File: config.mk
export PLATFORM = asap7
export DESIGN_NAME = fifo_word_serializer
export DESIGN_NICKNAME = d
export VERILOG_FILES = /design/src/rtl/fifo_ser_pkg.sv /design/src/rtl/piso_shift_reg.sv /design/src/rtl/fifo_word_serializer.sv
export SDC_FILE = /design/constraint.sdc
export NUM_CORES = 1
export LEC_CHECK = 0
export BUFFER_PORTS_ARGS = -buffer_cell BUFx3_ASAP7_75t_R
export CAP_MARGIN = 20
export CORE_ASPECT_RATIO = 1.25
export CORE_UTILIZATION = 40
export CORNER = BC
export DETAILED_ROUTE_END_ITERATION = 7
export GPL_TIMING_DRIVEN = 0
export PLACE_DENSITY_LB_ADDON = 0.25
export RECOVER_POWER = 100
export SLEW_MARGIN = 15
export SYNTH_ARGS = -nofsm -noshare
export SYNTH_HDL_FRONTEND = slang
export SYNTH_HIERARCHICAL = 1
export SYNTH_MINIMUM_KEEP_SIZE = 0
export SYNTH_SLANG_ARGS = --single-unit
export TNS_END_PERCENT = 20
File: constraint.sdc
# times in ps, capacitances in fF
create_clock -name Clk -period 260 [get_ports Clk]
set_clock_uncertainty 15 [all_clocks]
set_input_delay 52 -clock Clk [delete_from_list [all_inputs] [get_ports Clk]]
set_output_delay 52 -clock Clk [all_outputs]
set_load 1 [all_outputs]
File: src/rtl/fifo_ser_pkg.sv
// rtl/fifo_ser_pkg.sv - shared state encoding and defaults for the FIFO word serializer
package fifo_ser_pkg;

    localparam int DEF_DATA_WIDTH = 32;
    localparam int DEF_CNT_WIDTH  = 16;

    typedef enum logic [1:0] {
        ST_IDLE  = 2'd0,
        ST_REQ   = 2'd1,
        ST_LOAD  = 2'd2,
        ST_SHIFT = 2'd3
    } ser_state_e;

endpackage

File: src/rtl/piso_shift_reg.sv
// rtl/piso_shift_reg.sv - parallel-load, shift-enable register presenting one serial bit
module piso_shift_reg #(
    parameter int DATA_WIDTH = 32,
    parameter bit MSB_FIRST  = 1'b1
) (
    input  logic                  clk,
    input  logic                  rst,
    input  logic                  load,
    input  logic                  shift,
    input  logic [DATA_WIDTH-1:0] d,
    output logic                  q_bit
);

    logic [DATA_WIDTH-1:0] shreg;

    // Load wins over shift so a fresh word is never disturbed on its capture edge.
    always_ff @(posedge clk or posedge rst) begin
        if (rst) begin
            shreg <= '0;
        end else if (load) begin
            shreg <= d;
        end else if (shift) begin
            if (MSB_FIRST) begin
                shreg <= {shreg[DATA_WIDTH-2:0], 1'b0};
            end else begin
                shreg <= {1'b0, shreg[DATA_WIDTH-1:1]};
            end
        end
    end

    assign q_bit = MSB_FIRST ? shreg[DATA_WIDTH-1] : shreg[0];

endmodule

File: src/rtl/fifo_word_serializer.sv
// rtl/fifo_word_serializer.sv - pops FIFO words and shifts them out over a serial valid/ready link
module fifo_word_serializer
    import fifo_ser_pkg::*;
#(
    parameter int DATA_WIDTH = DEF_DATA_WIDTH,
    parameter bit MSB_FIRST  = 1'b1,
    parameter int CNT_WIDTH  = DEF_CNT_WIDTH
) (
    input  logic                  Clk,
    input  logic                  Rst,
    input  logic                  EN,
    input  logic                  fifo_empty,
    input  logic [DATA_WIDTH-1:0] fifo_data,
    output logic                  fifo_rd,
    input  logic                  ser_ready,
    output logic                  ser_valid,
    output logic                  ser_bit,
    output logic                  ser_first,
    output logic                  ser_last,
    output logic                  busy,
    output logic [CNT_WIDTH-1:0]  word_count
);

    localparam int BW = (DATA_WIDTH > 1) ? $clog2(DATA_WIDTH) : 1;
    localparam logic [BW-1:0] LAST_BIT = BW'(DATA_WIDTH - 1);

    ser_state_e    state;
    ser_state_e    state_nxt;
    logic [BW-1:0] bit_cnt;
    logic          start_ok;
    logic          accept;
    logic          word_done;
    logic          shreg_bit;

    assign start_ok  = EN && !fifo_empty;
    assign accept    = (state == ST_SHIFT) && ser_ready;
    assign word_done = accept && (bit_cnt == LAST_BIT);

    always_ff @(posedge Clk or posedge Rst) begin
        if (Rst) begin
            state <= ST_IDLE;
        end else begin
            state <= state_nxt;
        end
    end

    // EN and fifo_empty only matter in IDLE and on the final accepted bit.
    always_comb begin
        state_nxt = state;
        case (state)
            ST_IDLE:  if (start_ok) state_nxt = ST_REQ;
            ST_REQ:   state_nxt = ST_LOAD;
            ST_LOAD:  state_nxt = ST_SHIFT;
            ST_SHIFT: if (word_done) state_nxt = start_ok ? ST_REQ : ST_IDLE;
            default:  state_nxt = ST_IDLE;
        endcase
    end

    always_ff @(posedge Clk or posedge Rst) begin
        if (Rst) begin
            bit_cnt <= '0;
        end else if (state == ST_LOAD) begin
            bit_cnt <= '0;
        end else if (accept) begin
            bit_cnt <= bit_cnt + BW'(1);
        end
    end

    always_ff @(posedge Clk or posedge Rst) begin
        if (Rst) begin
            word_count <= '0;
        end else if (word_done) begin
            word_count <= word_count + CNT_WIDTH'(1);
        end
    end

    piso_shift_reg #(
        .DATA_WIDTH (DATA_WIDTH),
        .MSB_FIRST  (MSB_FIRST)
    ) u_piso (
        .clk   (Clk),
        .rst   (Rst),
        .load  (state == ST_LOAD),
        .shift (accept),
        .d     (fifo_data),
        .q_bit (shreg_bit)
    );

    // Outputs decode registered state only, so they drop with Rst and hold while not ready.
    assign fifo_rd   = (state == ST_REQ);
    assign ser_valid = (state == ST_SHIFT);
    assign busy      = (state != ST_IDLE);
    assign ser_bit   = ser_valid && shreg_bit;
    assign ser_first = ser_valid && (bit_cnt == '0);
    assign ser_last  = ser_valid && (bit_cnt == LAST_BIT);

endmodule

# Yosys cells after proc, flatten, opt, wreduce, memory -nomap -nowiden
# Cells that the tools add are included.
# word_totals
register_bits,55
wordCells,32
output_inout_bits,22
mem_count,0
latchBits,0
ramBits,0
mem_bits_ro,0
in_bits,37
# op_classes
shift,0
reduce_logical,12
eq_ne,6
n_lt_le_gt_ge,0
div_mod_pow,0
n_addsub,2
multipliers,0
n_bitwise,0
muxes,8
# op_table
cell,count
two-way mux 32 bit,2
adder 16 x 1 -> 16 bit (second input constant),1
two-way mux 5 bit,2
one-hot mux 2 bit (4 select lines),1
logical AND 1 bit,6
adder 5 x 1 -> 5 bit (second input constant),1
equality test 5 bit (second input constant),1
logical NOT 5 bit,1
equality test 2 bit (second input constant),2
two-way mux 2 bit,2
nonzero test 2 bit,2
equality test 2 x 1 -> 1 bit (second input constant),1
logical NOT 2 bit,1
!= test 2 x 1 -> 1 bit (second input constant),1
!= test 2 bit (second input constant),1
AND reduction 2 bit,1
logical NOT 1 bit,1
two-way mux 1 bit,1

# Longest topological paths before layout
# Gate-level depths: netlist (run 1).
# logic_depth
ltp_word,5
mapped_depth,9
mapped_depth_nobuf,7

# Cells and area by module
# The synthesis (run 1) kept the hierarchy.
# modules_own_cells
module,area_per_inst_um2,n_inst,seq_area_each_um2,cells_per_inst
piso_shift_reg,25.048,1,12.131,174
fifo_word_serializer,17.758,1,8.719,122

# Worst setup path after synthesis (run 1)
# Ideal clock, no wire load.
# synth_timing
path_kind,register to register
startpoint,register state[0]
endpoint,register u_piso.shreg[16]
arrival_ps,202.0
period_less_slack_ps,231.7
setup_ps,14.6
path_buffers,2
stages_incl_launch_ff,9
required_time_ps,230.4
path_slack_ps,28.3
cell_sequence,DFFASRHQNx1 OR2x2 INVx2 NAND2x1 INVx1 BUFx12f BUFx2 OA211x2 AO21x2
# synth_between
elab_chain_len,3
elab_cells_between_ends,5
classes_between,eq/ne: 2; mux: 1; reduce/logical: 2
# synth_lines
element,line_no,source
start: declaration,fifo_word_serializer.sv:27,ser_state_e state;
start signal: assignment,fifo_word_serializer.sv:43,state <= state_nxt;
equality test 2 bit,n/a,
named net ser_valid,fifo_word_serializer.sv:16,"output logic ser_valid,"
logical AND 1 bit,fifo_word_serializer.sv:36,assign accept = (state == ST_SHIFT) && ser_ready;
named net accept,fifo_word_serializer.sv:31,logic accept;
nonzero test 2 bit (no source line),n/a,
end signal: assignment,piso_shift_reg.sv:24,"shreg <= {shreg[DATA_WIDTH-2:0], 1'b0};"
end signal: assignment,piso_shift_reg.sv:26,"shreg <= {1'b0, shreg[DATA_WIDTH-1:1]};"
end: declaration,piso_shift_reg.sv:14,logic [DATA_WIDTH-1:0] shreg;
# The timed path passes the listed nets, and every way through them passes these cells.
# A chain may end at the register's enable or synchronous reset.

# Worst setup path after layout (run 1)
# layout_timing
startpoint,register state[0]
endpoint,register u_piso.shreg[7]
# layout_between
elab_chain_len,3
elab_cells_between_ends,5
classes_between,eq/ne: 2; mux: 1; reduce/logical: 2
# layout_lines
element,line_no
equality test 2 bit,fifo_word_serializer.sv:36
logical AND 1 bit,fifo_word_serializer.sv:36
named net accept,fifo_word_serializer.sv:31
nonzero test 2 bit (no source line),n/a
# The timed path passes the listed nets, and every way through them passes these cells.

==> results of run 1 <==
[power by group]
group / leakage, nW / internal, mW / switching, mW
Sequential: 6.72 / 0.349 / 0.0495
Clock: 0.739 / 0.0780 / 0.107
Combinational: 20.1 / 0.144 / 0.0856
Total: 27.5 / 0.571 / 0.242
[layout by cell type, fill, tap and decap left out]
master and n:
AND2x2_ASAP7_75t_R 5, AND3x1_ASAP7_75t_R 3, AND4x1_ASAP7_75t_R 2, AO21x1_ASAP7_75t_R 10, AO21x2_ASAP7_75t_R 28, BUFx12_ASAP7_75t_R 1, BUFx12f_ASAP7_75t_R 4, BUFx2_ASAP7_75t_R 31
BUFx3_ASAP7_75t_R 41, BUFx4_ASAP7_75t_R 5, DFFASRHQNx1_ASAP7_75t_R 55, INVx1_ASAP7_75t_R 57, INVx2_ASAP7_75t_R 2, INVx3_ASAP7_75t_R 1, INVx5_ASAP7_75t_R 1, NAND2x1_ASAP7_75t_R 33
NOR2x1_ASAP7_75t_R 4, OA211x2_ASAP7_75t_R 32, OA21x2_ASAP7_75t_R 3, OAI21x1_ASAP7_75t_R 6, OR2x2_ASAP7_75t_R 5, OR3x1_ASAP7_75t_R 8, OR4x1_ASAP7_75t_R 8, OR5x1_ASAP7_75t_R 5
TIEHIx1_ASAP7_75t_R 55, XNOR2x1_ASAP7_75t_R 2, XNOR2x2_ASAP7_75t_R 12
[through the flow]
step | util (%) | area (um2) | std cells | setup slack [ps]
detailed placement | 50.6 | 52.6 | 491 | 12.8
global placement | 50.6 | 52.6 | 491 | 13.8
CTS | 51.5 | 53.6 | 500 | 9.07
floorplan | - | 45.1 | 349 | 28.3
finish | 51.4 | 53.6 | 503 | 8.19
global route | 51.4 | 53.6 | 503 | 1.22
[area by class of cell]
type	instances	area, um2	area share (%)
plain buffers	14	1.82	3.40
clock buffers	6	0.744	1.39
clock inverters	2	0.175	0.327
inverters	59	2.61	4.87
multi-input cells	166	17.4	32.5
flip-flops and latches	55	20.8	38.9
well taps	84	2.45	4.57
tie cells	55	2.41	4.49
repair buffers	62	5.07	9.47
[state kept, by name (all words and copies together) (netlist names)]
signal	count
state	2
u_piso/shreg	32
bit_cnt	5
word_count	16
[what timing repair did]
action                     in CTS  in global routing
hold endpoints to repair        1                  3
hold buffers                    1                  3
setup endpoints to repair       0                  0
[final timing paths]
check / end / depth (start not counted) / from
worst min register to register: word_count[14]$_DFFE_PP0P_ / 2 / word_count[14]$_DFFE_PP0P_
worst max-delay path: u_piso/shreg[7]$_DFFE_PP0P_ / 9 / state[0]$_DFFE_PP0P_
worst max register to register: u_piso/shreg[7]$_DFFE_PP0P_ / 9 / state[0]$_DFFE_PP0P_
worst min-delay path: u_piso/shreg[16]$_DFFE_PP0P_ / 2 / fifo_data[16]
min in group asynchronous: word_count[15]$_DFFE_PP0P_ / 2 / Rst
max in group asynchronous: u_piso/shreg[22]$_DFFE_PP0P_ / 2 / Rst
[metal layers]
metal / share of wire (%) / global-route usage (%)
M4: 9.7 / 2.95
M2: 36 / 13.6
M6: 0 / 0
M7: 0 / 0
M5: 3.5 / 2.14
M3: 51 / 13.8
[logic make-up (layout without fill, tap and decap cells)]
logic type      Yosys count  count (layout)  synth area share (%)
compound gates           79              79                  19.8
xor+xnor                 14              14                  5.31
flops                    55              55                  48.7
buf+inv                  73             143                  10.4
simple gates             73              73                  15.6
other cells               2              55                 0.204
==> results.toml, run 1 <==
[status]
run_status = "complete, no violations"

[critical_path]
cp_cell_sequence = "OR2x2, INVx2, NAND2x1, INVx1, BUFx12f, BUFx12f, NAND2x1, OA211x2, AO21x2"
critical-path-max-stage-delay_ps = 61
end_kind = "register"
rrSetupSlack_ps = 8
critical_path.slowest_cell = "DFFASRHQNx1_ASAP7_75t_R"
critical_path_required_ps = 286
cp_startpoint_kind = "register"
cpLargestDelayFamily = "buffers and inverters"
ws_path_type = "register to register"
timing.critical_path.arrival_ps = 278
worstPathBufferInverterCount = 4
cp_max_fo = 10

[synthesis]
ys.flop_type = "DFFASRHQNx1_ASAP7_75t_R"
synth_area_leaders = "DFFASRHQNx1_ASAP7_75t_R, OA211x2_ASAP7_75t_R, NAND2x1_ASAP7_75t_R, AO21x2_ASAP7_75t_R, INVx1_ASAP7_75t_R"
top_cell_type_by_total_area_after_synthesis = "DFFASRHQNx1_ASAP7_75t_R"
synth.cell_area_um2 = 42.8
synth.top_cells.by_count = "INVx1_ASAP7_75t_R, DFFASRHQNx1_ASAP7_75t_R, NAND2x1_ASAP7_75t_R"
ys_seq_elements = 55
yosys.cell_count.top_type = "INVx1_ASAP7_75t_R"
synth_top_cell_area_share_pct = 48.7
synth-seq-area-share_pct = 48.7
synthArstFlopShare_pct = 100
synthDistinctLibCells = 23
syn_inst_count = 296
synthesis.area_per_instance_um2 = 0.145
synth.yosys.warnings = 33

[routing]
avgRoutedWirePerCell_um = 1.55
detail_route.vias_per_cell = 5.85
wl_m2_um = 279
drt_first_pass_iters = 4
wl_m4_um = 76
drc = 0
detail-route-antenna-nets = 0
finalWirelength_um = 780
m3_length_um = 397
via_count = 2943
drt_iter0_markers = 46

[layout]
antenna-diode-count = 0
layout.nets = 455
final_layout_size_suffix_gt1_share_pct = 40.8
fillerInstances = 605
syn2layout_area_growth_pct = 25.1

[power_and_ir_drop]
power.density_mw_per_mm2 = 15200
totalPowerFinal_mw = 0.813
peakVddDrop_mv = 5.28
power_leakage_nw = 27.5

[timing]
report.final.slew_viol_count = 0
finalWorstPathRequiredPeriod_ps = 252
final_hold_viol_count = 0
final_cycle_share_pct = 96.9
report.final.setup_viol = 0
max_clock_freq_mhz = 3970
fin_worst_hold_slack_ps = 2.63
timing_worst_slew_pin_value_ps = 198
setup_total_negative_slack_ps = 0
timing.slew.headroom_pct = 38.2
grt_setup_unrepaired = "false"

[die]
die-width_um = 11.3
start_util_pct = 41.1
ios = 59
fp.dieH_um = 13.6
core.rowCount = 42
fp.coreArea_um2 = 104
area_of_the_die_um2 = 153

[min_path]
hold_path.class = "input port to register"

[global_route]
global_route_wire_length_before_repair_um = 1300
globalRouteTotalUtil_pct = 6.64
vias_in_the_first_global_route = 2983
grt.overflow.total = 0
grt_max_degree = 33

[clock_tree]
cts_root_buffer = "BUFx4_ASAP7_75t_R"
cts.htree.levels = 2
cts_buffers = 5
postCtsSetupBuffers = 0
cts_tree = "built"
clk_latency_ps = 45
clk_pin_slew_ps = 24
cts_buffer_depth = 2
clock_sink_count = 55
post_cts_resize_count = 0

[placement]
detailed_placer_s_ending_hpwl_um = 577
place.gp.congestion = 0.531
buffer_ports.inserted = 58

[job]
max_cap_viol_count = 0
Note: power is estimated with default switching activity, not from simulation.
==> inputs of run 2 (changes only) <==
==> constraint.sdc (replaced) <==
# times in ps, capacitances in fF
create_clock -name Clk -period 210 [get_ports Clk]
set_clock_uncertainty 15 [all_clocks]
set_input_delay 42 -clock Clk [delete_from_list [all_inputs] [get_ports Clk]]
set_output_delay 42 -clock Clk [all_outputs]
set_load 1 [all_outputs]
==> run 2 against run 1 <==
Effect of this change: the run now ends with setup timing unresolved; worst hold slack better by 2.4 ps; global-route usage rose by 0.27 points; combinational power is 45% higher; wire length grew 4.1%; final cell count rose by 8.7%; sequential power rose by 22%; critical path type is now register to primary output; critical endpoint is now ser_last; largest cell class unchanged; largest power group unchanged.
==> results.toml, run 2 (synthesized netlist as in run 1, its figures left out) <==
[status]
run_status = "finished with violations"
failed_checks = "setup timing"

[clock_tree]
cts_buffers = 5
cts.htree.levels = 2
cts_root_buffer = "BUFx4_ASAP7_75t_R"
clock_sink_count = 55
clk_latency_ps = 44
cts_tree = "built"
clk_pin_slew_ps = 21
cts_buffer_depth = 2

[layout]
final_core_util_pct = 55.2
layout.cells.non_filler = 547
reg.largest.list = "u_piso/shreg: 32 flops, word_count: 16 flops, bit_cnt: 5 flops"
antenna-diode-count = 0
layout.cell_area.non_filler_um2 = 57.4
layout.nets = 500
layout.cells.most_common = "BUFx3_ASAP7_75t_R"
final_layout_size_suffix_gt1_share_pct = 47.7
fillerInstances = 585
syn2layout_area_growth_pct = 34.2
largest_register_ffs = 32
layout_common_cells = "BUFx3_ASAP7_75t_R, DFFASRHQNx1_ASAP7_75t_R, TIEHIx1_ASAP7_75t_R"
top_register = "u_piso/shreg"

[routing]
wl_m4_um = 68
drt_iter0_markers = 78
detail_route.vias_per_cell = 5.71
m3_length_um = 409
via_count = 3121
detail-route-antenna-nets = 0
wl_m2_um = 305
drt_first_pass_iters = 2
avgRoutedWirePerCell_um = 1.48
drc = 0
finalWirelength_um = 812

[timing]
final_hold_viol_count = 0
worst_slack_ps = -21.9
final_cycle_share_pct = 110
report.final.slew_viol_count = 0
setup_total_negative_slack_ps = -172
max_clock_freq_mhz = 4310
report.final.setup_viol = 33
grt_setup_unrepaired = "true"
timing_worst_slew_pin_value_ps = 198
fin_worst_hold_slack_ps = 5.05
finalWorstPathRequiredPeriod_ps = 232
timing.slew.headroom_pct = 38.0

[die]
fp.coreArea_um2 = 104
start_util_pct = 41.1
core.rowCount = 42
fp.dieH_um = 13.6
die-width_um = 11.3
ios = 59
area_of_the_die_um2 = 153

[critical_path]
cp_startpoint_kind = "register"
timing.critical_path.arrival_ps = 175
ws_path_type = "register to primary output"
cp_max_fo = 5
end_kind = "primary output"
critical_path_required_ps = 153

[power_and_ir_drop]
power.clock.fraction_pct = 18.7
power.density_mw_per_mm2 = 17500
peakVddDrop_mv = 6.88
power.net_switching_mw = 0.299
power_leakage_nw = 31.6
share_comb_of_total_power_pct = 32.9
power_switching_share_pct = 29.7
totalPowerFinal_mw = 1.01
internal_power_summed_over_all_cells_mw = 0.707
share_seq_of_total_power_pct = 48.4

[global_route]
use_m2_pct = 14.2
global_route.peak_usage_layer = "M3"
grt.overflow.total = 0
gr-usage-m4_pct = 2.49
grt_max_degree = 33
global_route_wire_length_before_repair_um = 1380
globalRouteTotalUtil_pct = 6.91
gr-usage-m3_pct = 14.9
vias_in_the_first_global_route = 3101

[placement]
place.gp.congestion = 0.535
place_inst = 491
detailed_placer_s_ending_hpwl_um = 572
dpl_worst_slack_ps = -15.7
dpl_cell_area_um2 = 52.8
buffer_ports.inserted = 58

[job]
max_cap_viol_count = 0

[min_path]
hold_path.class = "input port to register"
-- run 2: path summary, 6_finish.rpt --
kind | startpoint | endpoint | slack (ps) | cells past startpoint
min in group asynchronous | Rst | word_count[6]$_DFFE_PP0P_ | 16 | 2
worst min register to register | word_count[14]$_DFFE_PP0P_ | word_count[14]$_DFFE_PP0P_ | 33 | 2
worst min-delay path | fifo_data[29] | u_piso/shreg[29]$_DFFE_PP0P_ | 5 | 3
worst max register to register | bit_cnt[1]$_DFFE_PP0P_ | word_count[11]$_DFFE_PP0P_ | -16 | 7
worst max-delay path | bit_cnt[3]$_DFFE_PP0P_ | ser_last | -22 | 4
max in group asynchronous | Rst | u_piso/shreg[19]$_DFFE_PP0P_ | 116 | 2
-- run 2: what timing repair did --
| action | in CTS | in global routing |
|---|---|---|
| setup endpoints to repair | 47 | 48 |
| setup buffers | 11 | 6 |
| gates resized for setup | 3 | 3 |
| cloned | 0 | 0 |
| hold buffers | 32 | 0 |
| hold endpoints to repair | 32 | 0 |
| pin swaps | 10 | 8 |
-- run 2: critical path, cell delays in order (launching register included) --
cell and delay (ps):
DFFASRHQNx1_ASAP7_75t_R 56, OR5x1_ASAP7_75t_R 39, OR2x2_ASAP7_75t_R 19, INVx2_ASAP7_75t_R 5, BUFx3_ASAP7_75t_R 11
-- run 2: final cells by class --
type                            count  area (um2)  share of cell area (%)
Inverter                           59        2.68                    4.67
Sequential cell                    55        20.8                    36.3
Tap cell                           84        2.45                    4.26
Clock inverter                      1      0.0729                   0.127
Tie cell                           55        2.41                    4.19
Timing Repair Buffer              107        8.94                    15.6
Buffer                             14        1.85                    3.22
Multi-Input combinational cell    166        17.6                    30.7
Clock buffer                        6       0.583                    1.02
-- run 2: layer usage --
layer / vias up / part of all wire, %
M1: 1244 / -
M4: 25 / 8.4
M2: 1715 / 38
M7: - / 0
M6: 0 / 0
M3: 137 / 50
M5: 0 / 3.6
-- run 2: power groups by stage --
stage,Clock (mW),Sequential (mW),Combinational (mW)
floorplan,0,0.497,0.232
global placement,0,0.503,0.284
detailed placement,0,0.504,0.286
CTS,0.193,0.488,0.323
global route,0.202,0.493,0.346
finish,0.188,0.487,0.331
==> inputs of run 3 (changes only) <==
--- a/config.mk
+++ b/config.mk
@@ -7,6 +7,8 @@
 export LEC_CHECK = 0
 export BUFFER_PORTS_ARGS = -buffer_cell BUFx3_ASAP7_75t_R
 export CAP_MARGIN = 20
+export CELL_PAD_IN_SITES_DETAIL_PLACEMENT = 1
+export CELL_PAD_IN_SITES_GLOBAL_PLACEMENT = 1
 export CORE_ASPECT_RATIO = 1.25
 export CORE_UTILIZATION = 40
 export CORNER = BC
==> run 3 against run 2 <==
Effect of this change: the run still ends with setup timing unresolved; sequential power about the same; maximum frequency decreased by 2.1%; worst hold slack got worse by 1.0 ps; non-clock buffer count decreased by 1; first-iteration DRC count decreased by 15%; design area decreased by 0.43%; wire length increased by 6.7%; combinational power increased by 1%; register-to-register slack improved by 2 ps; global-route usage increased by 0.36 points; clock-buffer cell count unchanged; utilization decreased by 0.24 points.
==> results.toml, run 3 (synthesized netlist as in run 1, its figures left out) <==
[layout]
layout_common_cells = "BUFx3_ASAP7_75t_R, BUFx2_ASAP7_75t_R, INVx1_ASAP7_75t_R, DFFASRHQNx1_ASAP7_75t_R, TIEHIx1_ASAP7_75t_R"
syn2layout_area_growth_pct = 33.6
final_layout_size_suffix_gt1_share_pct = 47.3
layout.cells.most_common = "BUFx3_ASAP7_75t_R"
antenna-diode-count = 0
layout.cell_area.non_filler_um2 = 57.2
top_register = "u_piso/shreg"
fillerInstances = 774
layout.nets = 499
largest_register_ffs = 32
reg.largest.list = "u_piso/shreg: 32 flops, word_count: 16 flops, bit_cnt: 5 flops"

[critical_path]
critical_path_required_ps = 153
r2r.worst_path.cells = 5
timing.critical_path.arrival_ps = 180
ws_path_type = "register to primary output"
cp_cell_sequence = "OR5x1, OR2x2, INVx2, BUFx3"
cp_max_fo = 7
critical-path-max-stage-delay_ps = 60
cp_startpoint_kind = "register"
rrSetupSlack_ps = -13
critical_path.slowest_cell = "DFFASRHQNx1_ASAP7_75t_R"
rr_startpoint = "bit_cnt[1]$_DFFE_PP0P_"
end_kind = "primary output"
critical_path.reg2reg.endpoint = "word_count[14]$_DFFE_PP0P_"

[timing]
timing_worst_slew_pin_value_ps = 198
timing.slew.headroom_pct = 38.2
worst_slack_ps = -26.8
max_clock_freq_mhz = 4220
grt_setup_unrepaired = "true"
final_cycle_share_pct = 113
finalWorstPathRequiredPeriod_ps = 237
report.final.setup_viol = 45
report.final.slew_viol_count = 0
final_hold_viol_count = 0

[global_route]
globalRouteTotalUtil_pct = 7.27
grt_max_degree = 33
grt.overflow.total = 0
global_route_wire_length_before_repair_um = 1440
vias_in_the_first_global_route = 3272

[die]
core.rowCount = 42
area_of_the_die_um2 = 153
fp.coreArea_um2 = 104
die-width_um = 11.3
ios = 59
start_util_pct = 41.1
fp.dieH_um = 13.6

[clock_tree]
clk_pin_slew_ps = 23
cts_tree = "built"
clock_sink_count = 55
cts.htree.levels = 2
cts_buffer_depth = 2
cts_buffers = 5
cts_root_buffer = "BUFx4_ASAP7_75t_R"
clk_latency_ps = 45

[power_and_ir_drop]
power.density_mw_per_mm2 = 18200
totalPowerFinal_mw = 1.04
power.clock.fraction_pct = 20.9
power.net_switching_mw = 0.313
power_switching_share_pct = 30.1
internal_power_summed_over_all_cells_mw = 0.727
share_seq_of_total_power_pct = 46.9
share_comb_of_total_power_pct = 32.2
power_leakage_nw = 31.0
peakVddDrop_mv = 5.83

[routing]
detail_route.vias_per_cell = 5.78
drt_iter0_markers = 66
detail-route-antenna-nets = 0
drt_first_pass_iters = 4
drc = 0
avgRoutedWirePerCell_um = 1.58
finalWirelength_um = 866
via_count = 3159

[min_path]
worst_hold_path_depth = 3
hold_path.class = "input port to register"
min_to = "u_piso/shreg[29]$_DFFE_PP0P_"
worstHoldStart = "fifo_data[29]"

[job]
max_cap_viol_count = 0

[status]
failed_checks = "setup timing"
run_status = "finished with violations"

[placement]
detailed_placer_s_ending_hpwl_um = 625
place.gp.congestion = 0.542
buffer_ports.inserted = 58
dpl_cell_area_um2 = 52.8
dpl_worst_slack_ps = -15.3
-- run 3: worst max-delay path, delay by kind of cell, from the launching register on --
kind | cells | cell delay (ps)
and+or+nand+nor | 2 | 58
buffers and inverters | 2 | 16
DFF | 1 | 59
-- run 3: worst max-delay path by stage --
stage                                start                           end  slack, ps  depth (start not counted)
floorplan             state[0]$_DFFE_PP0P_  u_piso/shreg[10]$_DFFE_PP0P_         -3                          9
global placement      state[0]$_DFFE_PP0P_   u_piso/shreg[7]$_DFFE_PP0P_        -13                          9
detailed placement    state[0]$_DFFE_PP0P_  u_piso/shreg[10]$_DFFE_PP0P_        -15                          9
CTS                 bit_cnt[3]$_DFFE_PP0P_                      ser_last        -26                          4
global route        bit_cnt[1]$_DFFE_PP0P_                      ser_last        -32                          4
finish              bit_cnt[1]$_DFFE_PP0P_                      ser_last        -27                          4
-- run 3: layer usage --
metal  wire (um)  global-route usage [%]  up-vias
M7             0                       0        -
M6             0                       0        0
M5            31                    2.39        0
M4            70                    2.71       28
M3           459                    16.0      129
M2           304                    14.2     1759
M1             -                       -     1243
-- run 3: timing repair --
action                                 in CTS  in global routing
gates resized for setup                     3                  2
setup endpoints to repair                  47                 46
hold buffers                               32                  0
endpoints found under the hold margin      32                  0
gates cloned                                0                  0
setup buffers                               5                 11
pin swaps                                  12                 10
-- run 3: final cells by class --
class                           instances  area (um2)  area share (%)
Clock buffer                            6       0.685            1.20
Timing Repair Buffer                  106        8.57            15.0
Clock inverter                          2       0.175           0.306
Tap cell                               84        2.45            4.28
Sequential cell                        55        20.8            36.5
Multi-Input combinational cell        166        17.6            30.7
Inverter                               59        2.65            4.64
Buffer                                 14        1.85            3.24
Tie cell                               55        2.41            4.21
-- run 3: power groups by stage --
stage | clock network (mW) | registers (mW) | logic [mW]
4_1_cts | 0.222 | 0.491 | 0.315
3_3_place_gp | 0 | 0.503 | 0.285
5_1_grt | 0.232 | 0.493 | 0.351
6_report | 0.218 | 0.488 | 0.335
3_5_place_dp | 0 | 0.505 | 0.288
2_1_floorplan | 0 | 0.497 | 0.232
-- run 3: metrics by stage --
stage	util [%]	hold slack, ps	cells	setup TNS (ps)
floorplan	-	29.3	349	-73.1
global placement	50.7	31.8	491	-451
detailed placement	50.7	32.7	491	-507
CTS	54.3	2.88	536	-106
global route	54.9	2.43	547	-811
finish	54.9	4.03	547	-442
